## config.mk

```make
export PLATFORM = asap7
export DESIGN_NAME = shift_reg_universal
export DESIGN_NICKNAME = d
export VERILOG_FILES = /design/src/rtl/shift_reg_universal.sv
export SDC_FILE = /design/constraint.sdc
export NUM_CORES = 1
export LEC_CHECK = 0
export BUFFER_PORTS_ARGS = -buffer_cell BUFx4_ASAP7_75t_R
export CAP_MARGIN = 20
export CORE_MARGIN = 0.75
export CORE_UTILIZATION = 53
export CORNER = TC
export CTS_CLUSTER_SIZE = 8
export DETAILED_ROUTE_END_ITERATION = 7
export PLACE_DENSITY = 0.86
export SLEW_MARGIN = 20
export SYNTH_ARGS = -nofsm -noshare
export SYNTH_HDL_FRONTEND = slang
export SYNTH_SLANG_ARGS = --single-unit
```

## constraint.sdc

```tcl
# times in ps, capacitances in fF
create_clock -name clk -period 255 [get_ports clk]
set_input_delay 63.75 -clock clk [delete_from_list [all_inputs] [get_ports clk]]
set_output_delay 63.75 -clock clk [all_outputs]
set_load 1 [all_outputs]
```

## src/rtl/shift_reg_universal.sv

```systemverilog
// shift_reg_universal: enable-gated WIDTH-bit universal register.
// Supports parallel load, logical shifts, rotates, arithmetic shift right and clear,
// plus a saturating count of shift/rotate operations with a registered done flag.
//
// Ports:
//   clk     - clock, all state updates on the rising edge
//   reset   - synchronous active-low reset
//   en      - clock enable, 0 holds all state
//   mode    - operation select (HOLD, LOAD, SHL, SHR, ROL, ROR, ASR, CLEAR)
//   d       - parallel load data
//   sin_l   - serial input entering the MSB on SHR
//   sin_r   - serial input entering the LSB on SHL
//   q       - register contents
//   sout_l  - q[WIDTH-1]
//   sout_r  - q[0]
//   cnt     - shifts since last load/clear/reset, saturating at WIDTH
//   done    - 1 exactly when cnt == WIDTH
module shift_reg_universal #(
   parameter int unsigned          WIDTH     = 8,
   parameter logic [WIDTH-1:0]     RESET_VAL = '0,
   localparam int unsigned         CW        = $clog2(WIDTH + 1)
) (
   input  logic             clk,
   input  logic             reset,
   input  logic             en,
   input  logic [2:0]       mode,
   input  logic [WIDTH-1:0] d,
   input  logic             sin_l,
   input  logic             sin_r,
   output logic [WIDTH-1:0] q,
   output logic             sout_l,
   output logic             sout_r,
   output logic [CW-1:0]    cnt,
   output logic             done
);

   typedef enum logic [2:0] {
      ModeHold  = 3'b000,
      ModeLoad  = 3'b001,
      ModeShl   = 3'b010,
      ModeShr   = 3'b011,
      ModeRol   = 3'b100,
      ModeRor   = 3'b101,
      ModeAsr   = 3'b110,
      ModeClear = 3'b111
   } mode_e;

   localparam logic [CW-1:0] CntMax = CW'(WIDTH);

   logic [WIDTH-1:0] q_q, q_d;
   logic [CW-1:0]    cnt_q, cnt_d;
   logic             done_q, done_d;
   logic             shift;

   always_comb begin
      q_d   = q_q;
      cnt_d = cnt_q;
      shift = 1'b0;
      unique case (mode_e'(mode))
         ModeHold:  ;
         ModeLoad: begin
            q_d   = d;
            cnt_d = '0;
         end
         ModeShl: begin
            q_d   = {q_q[WIDTH-2:0], sin_r};
            shift = 1'b1;
         end
         ModeShr: begin
            q_d   = {sin_l, q_q[WIDTH-1:1]};
            shift = 1'b1;
         end
         ModeRol: begin
            q_d   = {q_q[WIDTH-2:0], q_q[WIDTH-1]};
            shift = 1'b1;
         end
         ModeRor: begin
            q_d   = {q_q[0], q_q[WIDTH-1:1]};
            shift = 1'b1;
         end
         ModeAsr: begin
            q_d   = {q_q[WIDTH-1], q_q[WIDTH-1:1]};
            shift = 1'b1;
         end
         ModeClear: begin
            q_d   = RESET_VAL;
            cnt_d = '0;
         end
         default: ;
      endcase
      // Counter saturates; q keeps shifting beyond it.
      if (shift && (cnt_q != CntMax)) begin
         cnt_d = cnt_q + 1'b1;
      end
      // done tracks the next count so it rises with cnt, not a cycle later.
      done_d = (cnt_d == CntMax);
   end

   always_ff @(posedge clk) begin
      if (!reset) begin
         q_q    <= RESET_VAL;
         cnt_q  <= '0;
         done_q <= 1'b0;
      end else if (en) begin
         q_q    <= q_d;
         cnt_q  <= cnt_d;
         done_q <= done_d;
      end
   end

   assign q      = q_q;
   assign sout_l = q_q[WIDTH-1];
   assign sout_r = q_q[0];
   assign cnt    = cnt_q;
   assign done   = done_q;

endmodule

```

## asap7_excerpts/config.mk

```make
# Excerpt of asap7/config.mk
# The design's config.mk overrides what is set with ?=.
export DONT_USE_CELLS          = *x1p*_ASAP7* *xp*_ASAP7*
export DONT_USE_CELLS          += SDF* ICG*
export IO_PLACER_H             ?= M4
export IO_PLACER_V             ?= M5
export MIN_ROUTING_LAYER       ?= M2
export MIN_CLK_ROUTING_LAYER   ?= M4
export MAX_ROUTING_LAYER       ?= M7
```

## asap7_excerpts/tech.lef

```lef
# Excerpt of asap7/lef/asap7_tech_1x_201209.lef
LAYER M2
  TYPE ROUTING ;
  DIRECTION HORIZONTAL ;
  WIDTH 0.018 ;
  PITCH 0.045 0.036 ;
END M2
LAYER M3
  TYPE ROUTING ;
  DIRECTION VERTICAL ;
  PITCH 0.036 ;
  WIDTH 0.018 ;
END M3
LAYER M4
  TYPE ROUTING ;
  DIRECTION HORIZONTAL ;
  PITCH 0.048 ;
  WIDTH 0.024 ;
END M4
LAYER M5
  TYPE ROUTING ;
  DIRECTION VERTICAL ;
  PITCH 0.048 ;
  WIDTH 0.024 ;
END M5
LAYER M6
  TYPE ROUTING ;
  DIRECTION HORIZONTAL ;
  PITCH 0.064 ;
  WIDTH 0.032 ;
END M6
LAYER M7
  TYPE ROUTING ;
  DIRECTION VERTICAL ;
  PITCH 0.064 ;
  WIDTH 0.032 ;
  TYPE ROUTING ;
  DIRECTION VERTICAL ;
END M7
# Excerpt of asap7/lef/asap7sc7p5t_28_R_1x_220121a.lef
SITE asap7sc7p5t
  CLASS CORE ;
  SIZE 0.054 BY 0.270 ;
END asap7sc7p5t
```

## asap7_excerpts/setRC.tcl

```tcl
# Excerpt of asap7/setRC.tcl
# Resistance in kohm and capacitance in fF, per um of wire. Final timing uses extracted values instead.
set_layer_rc -layer M2 -resistance 4.62311E-02 -capacitance 1.84542E-01
set_layer_rc -layer M3 -resistance 3.63251E-02 -capacitance 1.53955E-01
set_layer_rc -layer M4 -resistance 2.03083E-02 -capacitance 1.89434E-01
set_layer_rc -layer M5 -resistance 1.93005E-02 -capacitance 1.71593E-01
set_layer_rc -layer M6 -resistance 1.18619E-02 -capacitance 1.76146E-01
set_layer_rc -layer M7 -resistance 1.25311E-02 -capacitance 1.47030E-01
set_wire_rc -signal -resistance 3.23151E-02 -capacitance 1.73323E-01
set_wire_rc -clock -resistance 5.13971E-02 -capacitance 1.44549E-01
```

## asap7_excerpts/cells.lib

```liberty
/* Parts of the Liberty data used for synthesis and timing (excerpt, values as in the source).
   Cells: for some kinds of gate, the type with the most instances after synthesis of the first run.
   Some cells of the worst setup path after synthesis of the first run are included. Some of that
   path's arcs have their delay table, with only the index points near the path's slews and loads.
   Of an arc's conditions, only those that set its delay on the path are kept. All files have the
   units and conditions of the first. Other cells, attributes and tables are omitted. */
/* asap7/lib/NLDM/asap7sc7p5t_AO_RVT_TT_nldm_211120.lib.gz */
library (asap7sc7p5t_AO_RVT_TT_nldm_211120) {
  delay_model : table_lookup;
  capacitive_load_unit (1,ff);
  leakage_power_unit : "1pW";
  time_unit : "1ps";
  voltage_unit : "1V";
  nom_temperature : 25;
  nom_voltage : 0.7;
  operating_conditions (PVT_0P7V_25C) {
    process : 1;
    temperature : 25;
    voltage : 0.7;
  }
  lu_table_template (delay_template_7x7_x1) {
    variable_1 : input_net_transition;
    variable_2 : total_output_net_capacitance;
  }
  cell (AO21x1_ASAP7_75t_R) {
    area : 0.08748;
    leakage_power () {
      value : 121.333;
    }
    pin (Y) {
      direction : output;
      function : "(A1 * A2) + (B)";
    }
    pin (A1) {
      direction : input;
      capacitance : 0.556025;
      rise_capacitance : 0.556025;
      fall_capacitance : 0.547479;
    }
    pin (A2) {
      direction : input;
      capacitance : 0.57002;
      rise_capacitance : 0.57002;
      fall_capacitance : 0.56961;
    }
    pin (B) {
      direction : input;
      capacitance : 0.570737;
      rise_capacitance : 0.56451;
      fall_capacitance : 0.570737;
    }
  }
  cell (AO32x1_ASAP7_75t_R) {
    area : 0.11664;
    pin (Y) {
      direction : output;
      function : "(A1 * A2 * A3) + (B1 * B2)";
      timing () {
        related_pin : "B2";
        timing_sense : positive_unate;
        timing_type : combinational;
        when : "(A1 * A2 * !A3 * B1)";
        cell_rise (delay_template_7x7_x1) {
          index_1 ("5, 10, 20");
          index_2 ("0.72, 1.44");
          values ( \
            "22.6965, 26.6416", \
            "23.8189, 27.7718", \
            "26.075, 30.023" \
          );
        }
      }
    }
    pin (A1) {
      direction : input;
      capacitance : 0.502399;
      rise_capacitance : 0.498511;
      fall_capacitance : 0.502399;
    }
    pin (A2) {
      direction : input;
      capacitance : 0.416872;
      rise_capacitance : 0.416872;
      fall_capacitance : 0.413182;
    }
    pin (A3) {
      direction : input;
      capacitance : 0.465327;
      rise_capacitance : 0.465327;
      fall_capacitance : 0.461051;
    }
    pin (B1) {
      direction : input;
      capacitance : 0.443051;
      rise_capacitance : 0.443051;
      fall_capacitance : 0.443037;
    }
    pin (B2) {
      direction : input;
      capacitance : 0.401133;
      rise_capacitance : 0.401133;
      fall_capacitance : 0.395474;
    }
  }
}
/* asap7/lib/NLDM/asap7sc7p5t_INVBUF_RVT_TT_nldm_220122.lib.gz */
library (asap7sc7p5t_INVBUF_RVT_TT_nldm_211120) {
  cell (INVx1_ASAP7_75t_R) {
    area : 0.04374;
    leakage_power () {
      value : 51.1588;
    }
    pin (Y) {
      direction : output;
      function : "!A";
    }
    pin (A) {
      direction : input;
      capacitance : 0.619928;
      rise_capacitance : 0.619928;
      fall_capacitance : 0.619647;
    }
  }
}
/* asap7/lib/NLDM/asap7sc7p5t_OA_RVT_TT_nldm_211120.lib.gz */
library (asap7sc7p5t_OA_RVT_TT_nldm_211120) {
  cell (OA211x2_ASAP7_75t_R) {
    area : 0.11664;
    leakage_power () {
      value : 158.446;
    }
    pin (Y) {
      direction : output;
      function : "(A1 * B * C) + (A2 * B * C)";
    }
    pin (A1) {
      direction : input;
      capacitance : 0.488092;
      rise_capacitance : 0.483123;
      fall_capacitance : 0.488092;
    }
    pin (A2) {
      direction : input;
      capacitance : 0.516908;
      rise_capacitance : 0.516651;
      fall_capacitance : 0.516908;
    }
    pin (B) {
      direction : input;
      capacitance : 0.393812;
      rise_capacitance : 0.393812;
      fall_capacitance : 0.387549;
    }
    pin (C) {
      direction : input;
      capacitance : 0.404454;
      rise_capacitance : 0.404454;
      fall_capacitance : 0.395856;
    }
  }
}
/* asap7/lib/NLDM/asap7sc7p5t_SEQ_RVT_TT_nldm_220123.lib */
library (asap7sc7p5t_SEQ_RVT_TT_nldm_220123) {
  lu_table_template (delay_template_7x7) {
    variable_1 : input_net_transition;
    variable_2 : total_output_net_capacitance;
  }
  cell (DFFHQNx1_ASAP7_75t_R) {
    area : 0.2916;
    leakage_power () {
      value : 229.737;
    }
    pin (QN) {
      direction : output;
      function : "IQN";
      timing () {
        related_pin : "CLK";
        timing_sense : non_unate;
        timing_type : rising_edge;
        cell_fall (delay_template_7x7) {
          index_1 ("5, 10, 20");
          index_2 ("2.88, 5.76, 11.52");
          values ( \
            "58.9449, 71.3712, 92.0028", \
            "60.6831, 73.1098, 93.7363", \
            "63.9543, 76.3841, 97.0178" \
          );
        }
      }
    }
    pin (CLK) {
      direction : input;
      capacitance : 0.474736;
      rise_capacitance : 0.474467;
      fall_capacitance : 0.474736;
    }
    pin (D) {
      direction : input;
      capacitance : 0.558822;
      rise_capacitance : 0.558822;
      fall_capacitance : 0.555706;
    }
    ff (IQN,IQNN) {
      clocked_on : "CLK";
      next_state : "!D";
    }
  }
}
/* asap7/lib/NLDM/asap7sc7p5t_SIMPLE_RVT_TT_nldm_211120.lib.gz */
library (asap7sc7p5t_SIMPLE_RVT_TT_nldm_211120) {
  lu_table_template (delay_template_7x7_x1) {
    variable_1 : input_net_transition;
    variable_2 : total_output_net_capacitance;
  }
  cell (AND4x1_ASAP7_75t_R) {
    area : 0.10206;
    pin (Y) {
      direction : output;
      function : "(A * B * C * D)";
      timing () {
        related_pin : "C";
        timing_sense : positive_unate;
        timing_type : combinational;
        cell_rise (delay_template_7x7_x1) {
          index_1 ("10, 20, 40, 80");
          index_2 ("0.72, 1.44, 2.88");
          values ( \
            "30.149, 34.2981, 41.2794", \
            "31.9729, 36.1195, 43.0939", \
            "35.315, 39.5005, 46.5106", \
            "40.4174, 44.717, 51.9098" \
          );
        }
      }
    }
    pin (A) {
      direction : input;
      capacitance : 0.59462;
      rise_capacitance : 0.593463;
      fall_capacitance : 0.59462;
    }
    pin (B) {
      direction : input;
      capacitance : 0.552521;
      rise_capacitance : 0.552521;
      fall_capacitance : 0.541169;
    }
    pin (C) {
      direction : input;
      capacitance : 0.549304;
      rise_capacitance : 0.549304;
      fall_capacitance : 0.53609;
    }
    pin (D) {
      direction : input;
      capacitance : 0.567779;
      rise_capacitance : 0.567779;
      fall_capacitance : 0.554802;
    }
  }
  cell (NAND2x1_ASAP7_75t_R) {
    area : 0.08748;
    pin (Y) {
      direction : output;
      function : "(!A) + (!B)";
      timing () {
        related_pin : "B";
        timing_sense : negative_unate;
        timing_type : combinational;
        cell_rise (delay_template_7x7_x1) {
          index_1 ("20, 40");
          index_2 ("0.72, 1.44");
          values ( \
            "13.3084, 16.7799", \
            "17.7759, 22.5123" \
          );
        }
      }
    }
    pin (A) {
      direction : input;
      capacitance : 0.990183;
      rise_capacitance : 0.990183;
      fall_capacitance : 0.953971;
    }
    pin (B) {
      direction : input;
      capacitance : 0.990331;
      rise_capacitance : 0.988843;
      fall_capacitance : 0.990331;
    }
  }
  cell (OR3x1_ASAP7_75t_R) {
    area : 0.08748;
    pin (Y) {
      direction : output;
      function : "(A) + (B) + (C)";
      timing () {
        related_pin : "B";
        timing_sense : positive_unate;
        timing_type : combinational;
        cell_fall (delay_template_7x7_x1) {
          index_1 ("40, 80");
          index_2 ("1.44, 2.88, 5.76");
          values ( \
            "39.0772, 45.0603, 55.3883", \
            "46.0072, 52.2006, 62.8343" \
          );
        }
      }
    }
    pin (A) {
      direction : input;
      capacitance : 0.591509;
      rise_capacitance : 0.591509;
      fall_capacitance : 0.589412;
    }
    pin (B) {
      direction : input;
      capacitance : 0.553062;
      rise_capacitance : 0.541743;
      fall_capacitance : 0.553062;
    }
    pin (C) {
      direction : input;
      capacitance : 0.553348;
      rise_capacitance : 0.540973;
      fall_capacitance : 0.553348;
    }
  }
}
```

Use of the excerpt's cells after synthesis of the first run
{ "synth_cells_by_type": {"columns": ["lib_cell", "count", "total_area_um2"], "rows": [
  ["AO21x1", 17, 1.487],
  ["INVx1", 16, 0.700],
  ["DFFHQNx1", 13, 3.791],
  ["OA211x2", 10, 1.166],
  ["OR3x1", 6, 0.525],
  ["AO32x1", 3, 0.350],
  ["AND4x1", 3, 0.306],
  ["NAND2x1", 3, 0.262],
  ["other types (24)", 54, 6.124],
  ["all cells", 125, 14.711]
]} }

Cell delays on the worst setup path before layout of the first run
Ideal clock, no wire load.
{ "synth_launch": {"path_type": "flip-flop to flip-flop", "launch_clk_at_ps": 0.0} }
{ "synth_path_arcs": {"columns": ["lib_cell", "pins", "edge_in_out", "input_transition_ps", "output_load_fF", "arc_delay_ps"], "rows": [
  ["DFFHQNx1", "CLK->QN", "rise->fall", 0.0, 4.24, 63.1],
  ["OR3x1", "B->Y", "fall->fall", 43.5, 3.05, 46.3],
  ["NAND2x1", "B->Y", "fall->rise", 27.6, 0.55, 14.1],
  ["AND4x1", "C->Y", "rise->rise", 20.1, 0.55, 31.0],
  ["AND4x1", "C->Y", "rise->rise", 13.2, 0.40, 28.9],
  ["AO32x1", "B2->Y", "rise->rise", 11.9, 0.56, 23.4]
]} }
{ "synth_path_end": {"t_arrival_ps": 206.7, "required_ps": 234.6, "slack_ps": 27.9} }

==> flow_metrics.py, run 1 <==
metrics = {
    "yosys": {
        "netlist_area_um2": 14.7,
        "ys_ff_latch": 13,
        "synth_nets": 141,
        "synth-adder-area-share": 0.0535,
        "synth-simple-area-share": 0.193,
        "synth.avg_cell_area_um2": 0.118,
        "synth.distinct_cells": 32,
        "synth_comb_area_leader": "compound AO/OA/AOI/OAI gates",
        "synth_compound_gate_area_share": 0.336,
        "netlist_instances": 125,
        "ys_seq_area_frac": 0.258,
        "ys_warn_count": 1,
        "synth-xor-area-share": 0.0337,
    },
    "place": {
        "io_buffers": 30,
        "dp_hpwl_um": 239,
        "place_congestion": 0.502,
    },
    "sta": {
        "worst_pin_slew_ps": 82.4,
        "finalSetupViolations": 0,
        "fmax_ghz": 4.22,
        "maxSlewViolCount": 0,
        "finalHoldViolations": 0,
        "setup_tns_ps": 0,
        "skew_ps": 3.16,
        "rsz0062_at_grt": "no",
        "period_share": 0.930,
        "min_period_ps": 237,
        "slew-limit-headroom": 0.742,
    },
    "global_route": {
        "grt_use_total": 0.0911,
        "grt_pass1_vias": 1254,
        "grt.overflow.total": 0,
        "grt_start_max_net_pins": 16,
        "grt_pass1_wl_um": 514,
    },
    "floorplanning": {
        "core-area_um2": 26.9,
        "pin_count": 31,
        "die_x_um": 6.77,
        "fp.dieArea_um2": 45.8,
        "start_util": 0.547,
        "num_rows": 19,
        "die_y_um": 6.77,
    },
    "power_and_ir_drop": {
        "power_density_nw_per_um2": 8610,
        "p_switching_uw": 49.0,
        "pwr-share-clk": 0.221,
        "switching_share": 0.302,
        "p_seq_frac": 0.416,
        "p_int_uw": 113,
        "combPwrFrac": 0.363,
        "leakagePower_uw": 0.0174,
        "irDropWorstVdd_mv": 4.36,
        "finalPower_uw": 162,
    },
    "cts": {
        "cts_setup_buffers": 0,
        "clock_latency_ps": 42,
        "cts_tree": "done",
        "ctsLongestPathBuffers": 2,
        "cts_root_buf": "BUFx2",
        "clock_sinks": 13,
        "post_cts_resized": 0,
        "cts_hold_buf": 0,
        "clkTransAtPathRegs_ps": 23,
        "cts_max_level": 1,
        "cts-buffers-inserted": 3,
    },
    "layout": {
        "area_delta_synth_final_pct": 28.2,
        "drive_gt1_frac": 0.484,
        "layout_common_cells": "BUFx4 (30), AO21x1 (17), INVx1 (16), DFFHQNx1 (13), OA211x2 (10)",
        "fillers": 139,
        "mostFrequentLayoutCell": "BUFx4",
        "diodes": 0,
        "num-nets-final": 174,
    },
    "route": {
        "m2Wirelength_um": 107,
        "route.detailed.drc": 0,
        "drt_iter0_drc": 10,
        "post_drt_wl_per_cell_um": 1.56,
        "m3_length_um": 142,
        "wl_um": 305,
        "ant_nets": 0,
        "m4_length_um": 40,
        "vias": 1273,
        "drt-pass1-iter-count": 4,
        "drt-vias-per-instance": 6.53,
    },
    "critical_path": {
        "cpMaxStageDelayCell": "DFFHQNx1",
        "max_stage_delay_ps": 57,
        "critPathTopFamily": "buffers and inverters",
        "cp-start-kind": "flip-flop",
        "crit_required_ps": 191,
        "path_buf_inv": 3,
        "criticalPathCategory": "flip-flop to primary output",
        "cp-end-kind": "primary output",
        "reg2reg_slack_ps": 41,
        "crit_chain": "BUFx3 -> INVx1 -> BUFx4",
        "cp.arrival_ps": 173,
        "crit_fanout": 5,
    },
    "job": {
        "cap_violations": 0,
    },
    "outcome": {
        "status": "complete, no violations",
    },
    "worst_hold_path": {
        "holdCritPathClass": "input port to flip-flop",
    },
}
==> stage by stage <==
stage                     worst slack, ps  std cells  hold WS (ps)  cell area [um2]  utilization
after floorplan                      27.9        125          70.1             14.7            -
after global placement               7.53        191          68.7             18.6        0.691
after detailed placement             5.34        191          68.8             18.6        0.691
after CTS                            18.6        195          60.2             18.9        0.702
after global routing                 11.6        195          58.8             18.9        0.702
final                                17.9        195          60.4             18.9        0.702
==> worst paths after layout <==
path                             start  endpoint  depth (start not counted)
worst min-delay path             reset    cnt[0]                          2
worst max-delay path            cnt[1]    cnt[1]                          3
worst min register to register    done      done                          2
worst max register to register  cnt[1]      done                          5
==> power by group through the flow <==
stage	logic [uW]	clock network (uW)	registers, uW
2_1_floorplan	41.5	0	70.3
3_3_place_gp	58.1	0	70.0
3_5_place_dp	58.8	0	70.0
4_1_cts	59.0	35.9	67.6
5_1_grt	61.8	38.6	67.8
6_report	59.0	35.9	67.6
==> cell families (layout without fill, tap and decap cells) <==
logic type / count (synthesis) / in the layout
DFF: 13 / 13
adders and majority gates: 6 / 6
AOI/OAI and AO/OA: 45 / 45
and+or+nand+nor: 30 / 30
xor gates and xnor gates: 3 / 3
buffers and inverters: 28 / 60
==> state kept, by name, summed over array words and instances, names as in the netlist <==
signal,cells
q,8
done,1
cnt,4
==> layer usage <==
metal  track usage  part of all wire  vias to the layer above
M1               -                 -                      505
M2           0.205              0.35                      636
M3           0.180              0.47                      110
M4          0.0213              0.13                       22
M5          0.0382             0.049                        0
M6               0                 0                        0
M7               0                 0                        -
==> cells in the mapped netlist <==
cell	number	area [um2]
MAJx2	6	0.787
OA211x2	10	1.17
AOI22x1	1	0.146
BUFx4f	2	0.233
NOR2x2	1	0.146
OR2x2	3	0.262
AND3x1	3	0.262
INVx1	16	0.700
XOR2x2	1	0.160
INVx2	1	0.0583
OAI22x1	6	0.875
XNOR2x1	1	0.175
AND2x2	4	0.350
AO32x1	3	0.350
OR4x1	2	0.204
XNOR2x2	1	0.160
OA22x2	1	0.146
NOR2x1	3	0.262
OR3x1	6	0.525
NAND2x1	3	0.262
AO22x1	1	0.131
NAND3x1	1	0.160
OAI21x1	2	0.233
AND3x2	1	0.102
BUFx6f	2	0.292
AND4x1	3	0.306
BUFx5	1	0.117
BUFx3	1	0.0875
AO21x1	17	1.49
OA21x2	4	0.408
DFFHQNx1	13	3.79
BUFx2	5	0.365
==> final cells by class <==
type | count | area, um2 | area share
clock buffers | 4 | 0.292 | 0.0155
flip-flops and latches | 13 | 3.79 | 0.201
repair buffers | 39 | 3.85 | 0.204
well taps | 38 | 1.11 | 0.0587
inverters | 17 | 0.758 | 0.0402
multi-input cells | 84 | 9.07 | 0.481
No activity file was read; power rests on OpenSTA's default activity.
==> inputs of run 2 (changes only) <==
Settings changed: RECOVER_POWER from default to 100, SETUP_SLACK_MARGIN from default to 30.0.
==> run 2 against run 1 <==
Cell count grew 4.6%. First-iteration DRC count grew 110%. Clock skew grew 0.47 ps. Sequential share of layout area shrank 0.83 points. Die area is the same. Non-clock buffer count grew 9. Worst setup slack gained 4.1 ps. Combinational power grew 6.9%. Hold slack gained 2.1 ps. Global-route usage grew 0.26 points. Via count grew 5.3%. Clock power is essentially flat.
==> flow_metrics.py, run 2 (same netlist as run 1, synthesis figures left out) <==
metrics = {
    "sta": {
        "period_share": 0.914,
        "finalSetupViolations": 0,
        "fmax_ghz": 4.29,
        "hold_ws_ps": 62.5,
        "min_period_ps": 233,
        "fin_ws_ps": 22.0,
        "worst_pin_slew_ps": 89.1,
        "maxSlewViolCount": 0,
        "slew-limit-headroom": 0.722,
        "rsz0062_at_grt": "yes",
        "finalHoldViolations": 0,
        "setup_tns_ps": 0,
        "skew_ps": 3.64,
    },
    "critical_path": {
        "reg2reg_from": "cnt[2]",
        "crit_required_ps": 191,
        "startpoint": "cnt[0]",
        "cp-end-kind": "primary output",
        "criticalPathCategory": "flip-flop to primary output",
        "crit_fanout": 4,
        "cp-start-kind": "flip-flop",
        "cp.arrival_ps": 169,
        "reg2reg_slack_ps": 27,
        "r2r-end": "done",
        "ff2ff_path_depth": 6,
    },
    "place": {
        "dp_hpwl_um": 246,
        "place_congestion": 0.488,
        "pre_cts_slack_ps": 4.09,
        "io_buffers": 30,
        "placed_cell_area_um2": 18.6,
    },
    "route": {
        "post_drt_wl_per_cell_um": 1.68,
        "drt-pass1-iter-count": 4,
        "route.detailed.drc": 0,
        "drt-vias-per-instance": 6.57,
        "ant_nets": 0,
        "vias": 1340,
        "drt_iter0_drc": 21,
        "wl_um": 342,
    },
    "global_route": {
        "grt_use_m3": 0.191,
        "grtUsagem2": 0.204,
        "grt_use_total": 0.0937,
        "use_m4": 0.0242,
        "grt_pass1_vias": 1256,
        "grt_pass1_wl_um": 527,
        "grt.overflow.total": 0,
        "gr-max-usage-layer": "M2",
        "grt_start_max_net_pins": 16,
    },
    "layout": {
        "largest_register_ffs": 8,
        "fillers": 155,
        "area_delta_synth_final_pct": 33.8,
        "diodes": 0,
        "num-nets-final": 183,
        "multi_input_area_um2": 9.07,
        "utilization": 0.733,
        "design_area_um2": 19.7,
        "layout_common_cells": "BUFx4 (30), AO21x1 (17), INVx1 (15), DFFHQNx1 (13), BUFx3 (12)",
        "mostFrequentLayoutCell": "BUFx4",
        "drive_gt1_frac": 0.518,
        "seq_area_um2": 3.79,
    },
    "cts": {
        "clock_latency_ps": 42,
        "cts-buffers-inserted": 3,
        "cts_tree": "done",
        "clock_sinks": 13,
        "clkTransAtPathRegs_ps": 23,
        "cts_hold_buf": 0,
        "cts_root_buf": "BUFx2",
        "ctsLongestPathBuffers": 2,
        "cts_max_level": 1,
    },
    "floorplanning": {
        "die_y_um": 6.77,
        "pin_count": 31,
        "fp.dieArea_um2": 45.8,
        "start_util": 0.547,
        "core-area_um2": 26.9,
        "num_rows": 19,
        "die_x_um": 6.77,
    },
    "worst_hold_path": {
        "holdCritPathClass": "input port to flip-flop",
        "min-delay-start": "reset",
        "hold_path_depth": 2,
        "min_to": "cnt[2]",
    },
    "outcome": {
        "status": "complete, no violations",
    },
    "power_and_ir_drop": {
        "power_density_nw_per_um2": 8450,
        "leakagePower_uw": 0.0189,
        "irDropWorstVdd_mv": 4.66,
    },
    "job": {
        "cap_violations": 0,
    },
}
-- run 2: cell types whose count changed in the layout (fill, tap and decap cells not counted) --
cell    before  now
INVx2        1    0
BUFx6f       0    1
INVx3        0    2
INVx1       16   15
BUFx2        4    9
BUFx3        9   12
-- run 2: final cells by class --
cell class                      count  area share
Clock buffer                        4      0.0148
Sequential cell                    13       0.193
Inverter                           17      0.0407
Multi-Input combinational cell     84       0.461
Timing Repair Buffer               48       0.235
Tap cell                           38      0.0563
-- run 2: through the flow --
stage	std cells	power, uW
after floorplan	125	112
after global placement	191	129
after detailed placement	191	130
after CTS	198	164
after global routing	204	171
final	204	166
-- run 2: routing by layer --
layer | up-vias | routed length (um)
M3 | 104 | 169
M2 | 693 | 123
M1 | 524 | -
M5 | 0 | 14
M7 | - | 0
M6 | 0 | 0
M4 | 19 | 35
-- run 2: timing repair --
item | CTS | global route
setup buffers | 3 | 6
setup endpoints to repair | 4 | 6
resized for setup | 1 | 6
-- run 2: worst max-delay path: stages (launching register included) --
cell	delay, ps
DFFHQNx1	56
BUFx2	26
INVx1	17
BUFx4	29
-- run 2: how the worst max path moves through the flow --
stage               endpoint  slack (ps)  cells past startpoint
finish                cnt[0]          22                      3
floorplan               done          28                      5
detailed placement      done           4                      6
global route          cnt[0]          17                      3
global placement        done           6                      6
CTS                   cnt[1]          26                      3
-- run 2: power breakdown --
group	switching, uW	internal [uW]	leakage [uW]
Clock	19.8	15.9	0.000273
Combinational	27.5	35.6	0.0157
Sequential	3.00	64.5	0.00291
==> inputs of run 3 (changes only) <==
Settings changed: CORE_MARGIN 0.75 to 2, CTS_CLUSTER_SIZE 8 to 25, REMOVE_ABC_BUFFERS from default to 1.
==> run 3 against run 2 <==
Maximum frequency is 2.2% lower. Wire length increased by 16%. Total power increased by 1.0%. Register-to-register slack hardly changed. Die area up 88%. Critical endpoint is now cnt[1]. Largest power group unchanged.
==> flow_metrics.py, run 3 (same netlist as run 1, synthesis figures left out) <==
metrics = {
    "outcome": {
        "status": "complete, no violations",
    },
    "route": {
        "m4_length_um": 45,
        "vias": 1404,
        "drt-pass1-iter-count": 3,
        "ant_nets": 0,
        "drt-vias-per-instance": 6.85,
        "route.detailed.drc": 0,
        "drt_iter0_drc": 32,
        "post_drt_wl_per_cell_um": 1.93,
        "wl_um": 396,
        "m2Wirelength_um": 125,
        "m3_length_um": 205,
    },
    "critical_path": {
        "cp-start-kind": "flip-flop",
        "cp-end-kind": "primary output",
        "crit_fanout": 5,
        "cp.arrival_ps": 175,
        "ff2ff_path_depth": 6,
        "crit_required_ps": 191,
        "criticalPathCategory": "flip-flop to primary output",
    },
    "global_route": {
        "grt_pass1_vias": 1294,
        "grt_start_max_net_pins": 16,
        "grt_pass1_wl_um": 607,
        "grt.overflow.total": 0,
        "grt_use_total": 0.0534,
    },
    "layout": {
        "area_delta_synth_final_pct": 34.5,
        "layout_common_cells": "BUFx4 (26), AO21x1 (17), INVx1 (16), BUFx3 (15), DFFHQNx1 (13)",
        "design_area_um2": 19.8,
        "mostFrequentLayoutCell": "BUFx4",
        "largest_register_ffs": 8,
        "drive_gt1_frac": 0.521,
        "num-nets-final": 186,
        "diodes": 0,
    },
    "worst_hold_path": {
        "hold_path_depth": 2,
        "holdCritPathClass": "input port to flip-flop",
    },
    "floorplanning": {
        "die_x_um": 9.27,
        "start_util": 0.584,
        "fp.dieArea_um2": 85.9,
        "core-area_um2": 25.2,
        "die_y_um": 9.27,
        "num_rows": 18,
        "pin_count": 31,
    },
    "power_and_ir_drop": {
        "pwr-share-clk": 0.224,
        "p_switching_uw": 52.6,
        "irDropWorstVdd_mv": 4.31,
        "leakagePower_uw": 0.0190,
        "switching_share": 0.313,
        "p_int_uw": 115,
        "p_seq_frac": 0.402,
        "power_density_nw_per_um2": 8490,
        "combPwrFrac": 0.374,
        "finalPower_uw": 168,
    },
    "sta": {
        "finalSetupViolations": 0,
        "worst_pin_slew_ps": 86.0,
        "finalHoldViolations": 0,
        "fmax_ghz": 4.20,
        "skew_ps": 2.75,
        "period_share": 0.934,
        "maxSlewViolCount": 0,
        "min_period_ps": 238,
        "slew-limit-headroom": 0.731,
        "rsz0062_at_grt": "yes",
        "setup_tns_ps": 0,
    },
    "place": {
        "io_buffers": 30,
        "placed_cell_area_um2": 18.8,
        "dp_hpwl_um": 299,
        "place_congestion": 0.501,
    },
    "cts": {
        "clock_sinks": 13,
        "cts_hold_buf": 0,
        "cts_tree": "done",
        "cts_max_level": 1,
        "ctsLongestPathBuffers": 2,
        "clkTransAtPathRegs_ps": 27,
        "cts_root_buf": "BUFx2",
        "cts-buffers-inserted": 3,
        "clock_latency_ps": 44,
    },
    "job": {
        "cap_violations": 0,
    },
}
run 3: final timing paths:
check	from	slack, ps	to
max reg2reg	cnt[2]	27	done
min reg2reg	done	68	done
min	reset	58	cnt[2]
max	cnt[1]	17	cnt[1]
run 3: cell type report:
type | count | area [um2]
fillers | 127 | 5.41
repair buffers | 51 | 4.83
inverters | 17 | 0.758
multi-input cells | 84 | 9.07
well taps | 36 | 1.05
flip-flops and latches | 13 | 3.79
clock buffers | 4 | 0.292
run 3: what timing repair did:
| item | in CTS | in global routing |
|---|---|---|
| pin swaps | 0 | 1 |
| resized for setup | 4 | 4 |
| setup buffers | 4 | 5 |
| endpoints found under the setup margin | 6 | 4 |
run 3: power by group through the flow:
stage	sequential, uW	clock (uW)	combinational, uW
5_1_grt	67.8	40.1	65.2
3_3_place_gp	70.0	0	60.1
6_report	67.6	37.6	62.8
4_1_cts	67.7	38.1	62.0
2_1_floorplan	70.3	0	33.2
3_5_place_dp	70.1	0	60.8
run 3: stage by stage:
step           hold slack (ps)  setup slack, ps  std cells   util
2_1_floorplan             70.1             22.9        114      -
3_3_place_gp              67.8             3.60        192  0.748
3_5_place_dp              68.6            0.532        192  0.748
4_1_cts                   59.0             21.7        200  0.775
5_1_grt                   56.4             11.4        205  0.785
6_report                  58.4             16.7        205  0.785
run 3: per-layer routing:
layer | share of wire | vias up | GRT usage
M1 | - | 529 | -
M2 | 0.32 | 725 | 0.103
M3 | 0.52 | 125 | 0.114
M4 | 0.11 | 25 | 0.0214
M5 | 0.048 | 0 | 0.0193
M6 | 0 | 0 | 0
M7 | 0 | - | 0
run 3: worst max-delay path, cell delays in order (launching register included):
cell,delay [ps]
DFFHQNx1,59
BUFx2,31
INVx1,20
BUFx4f,21
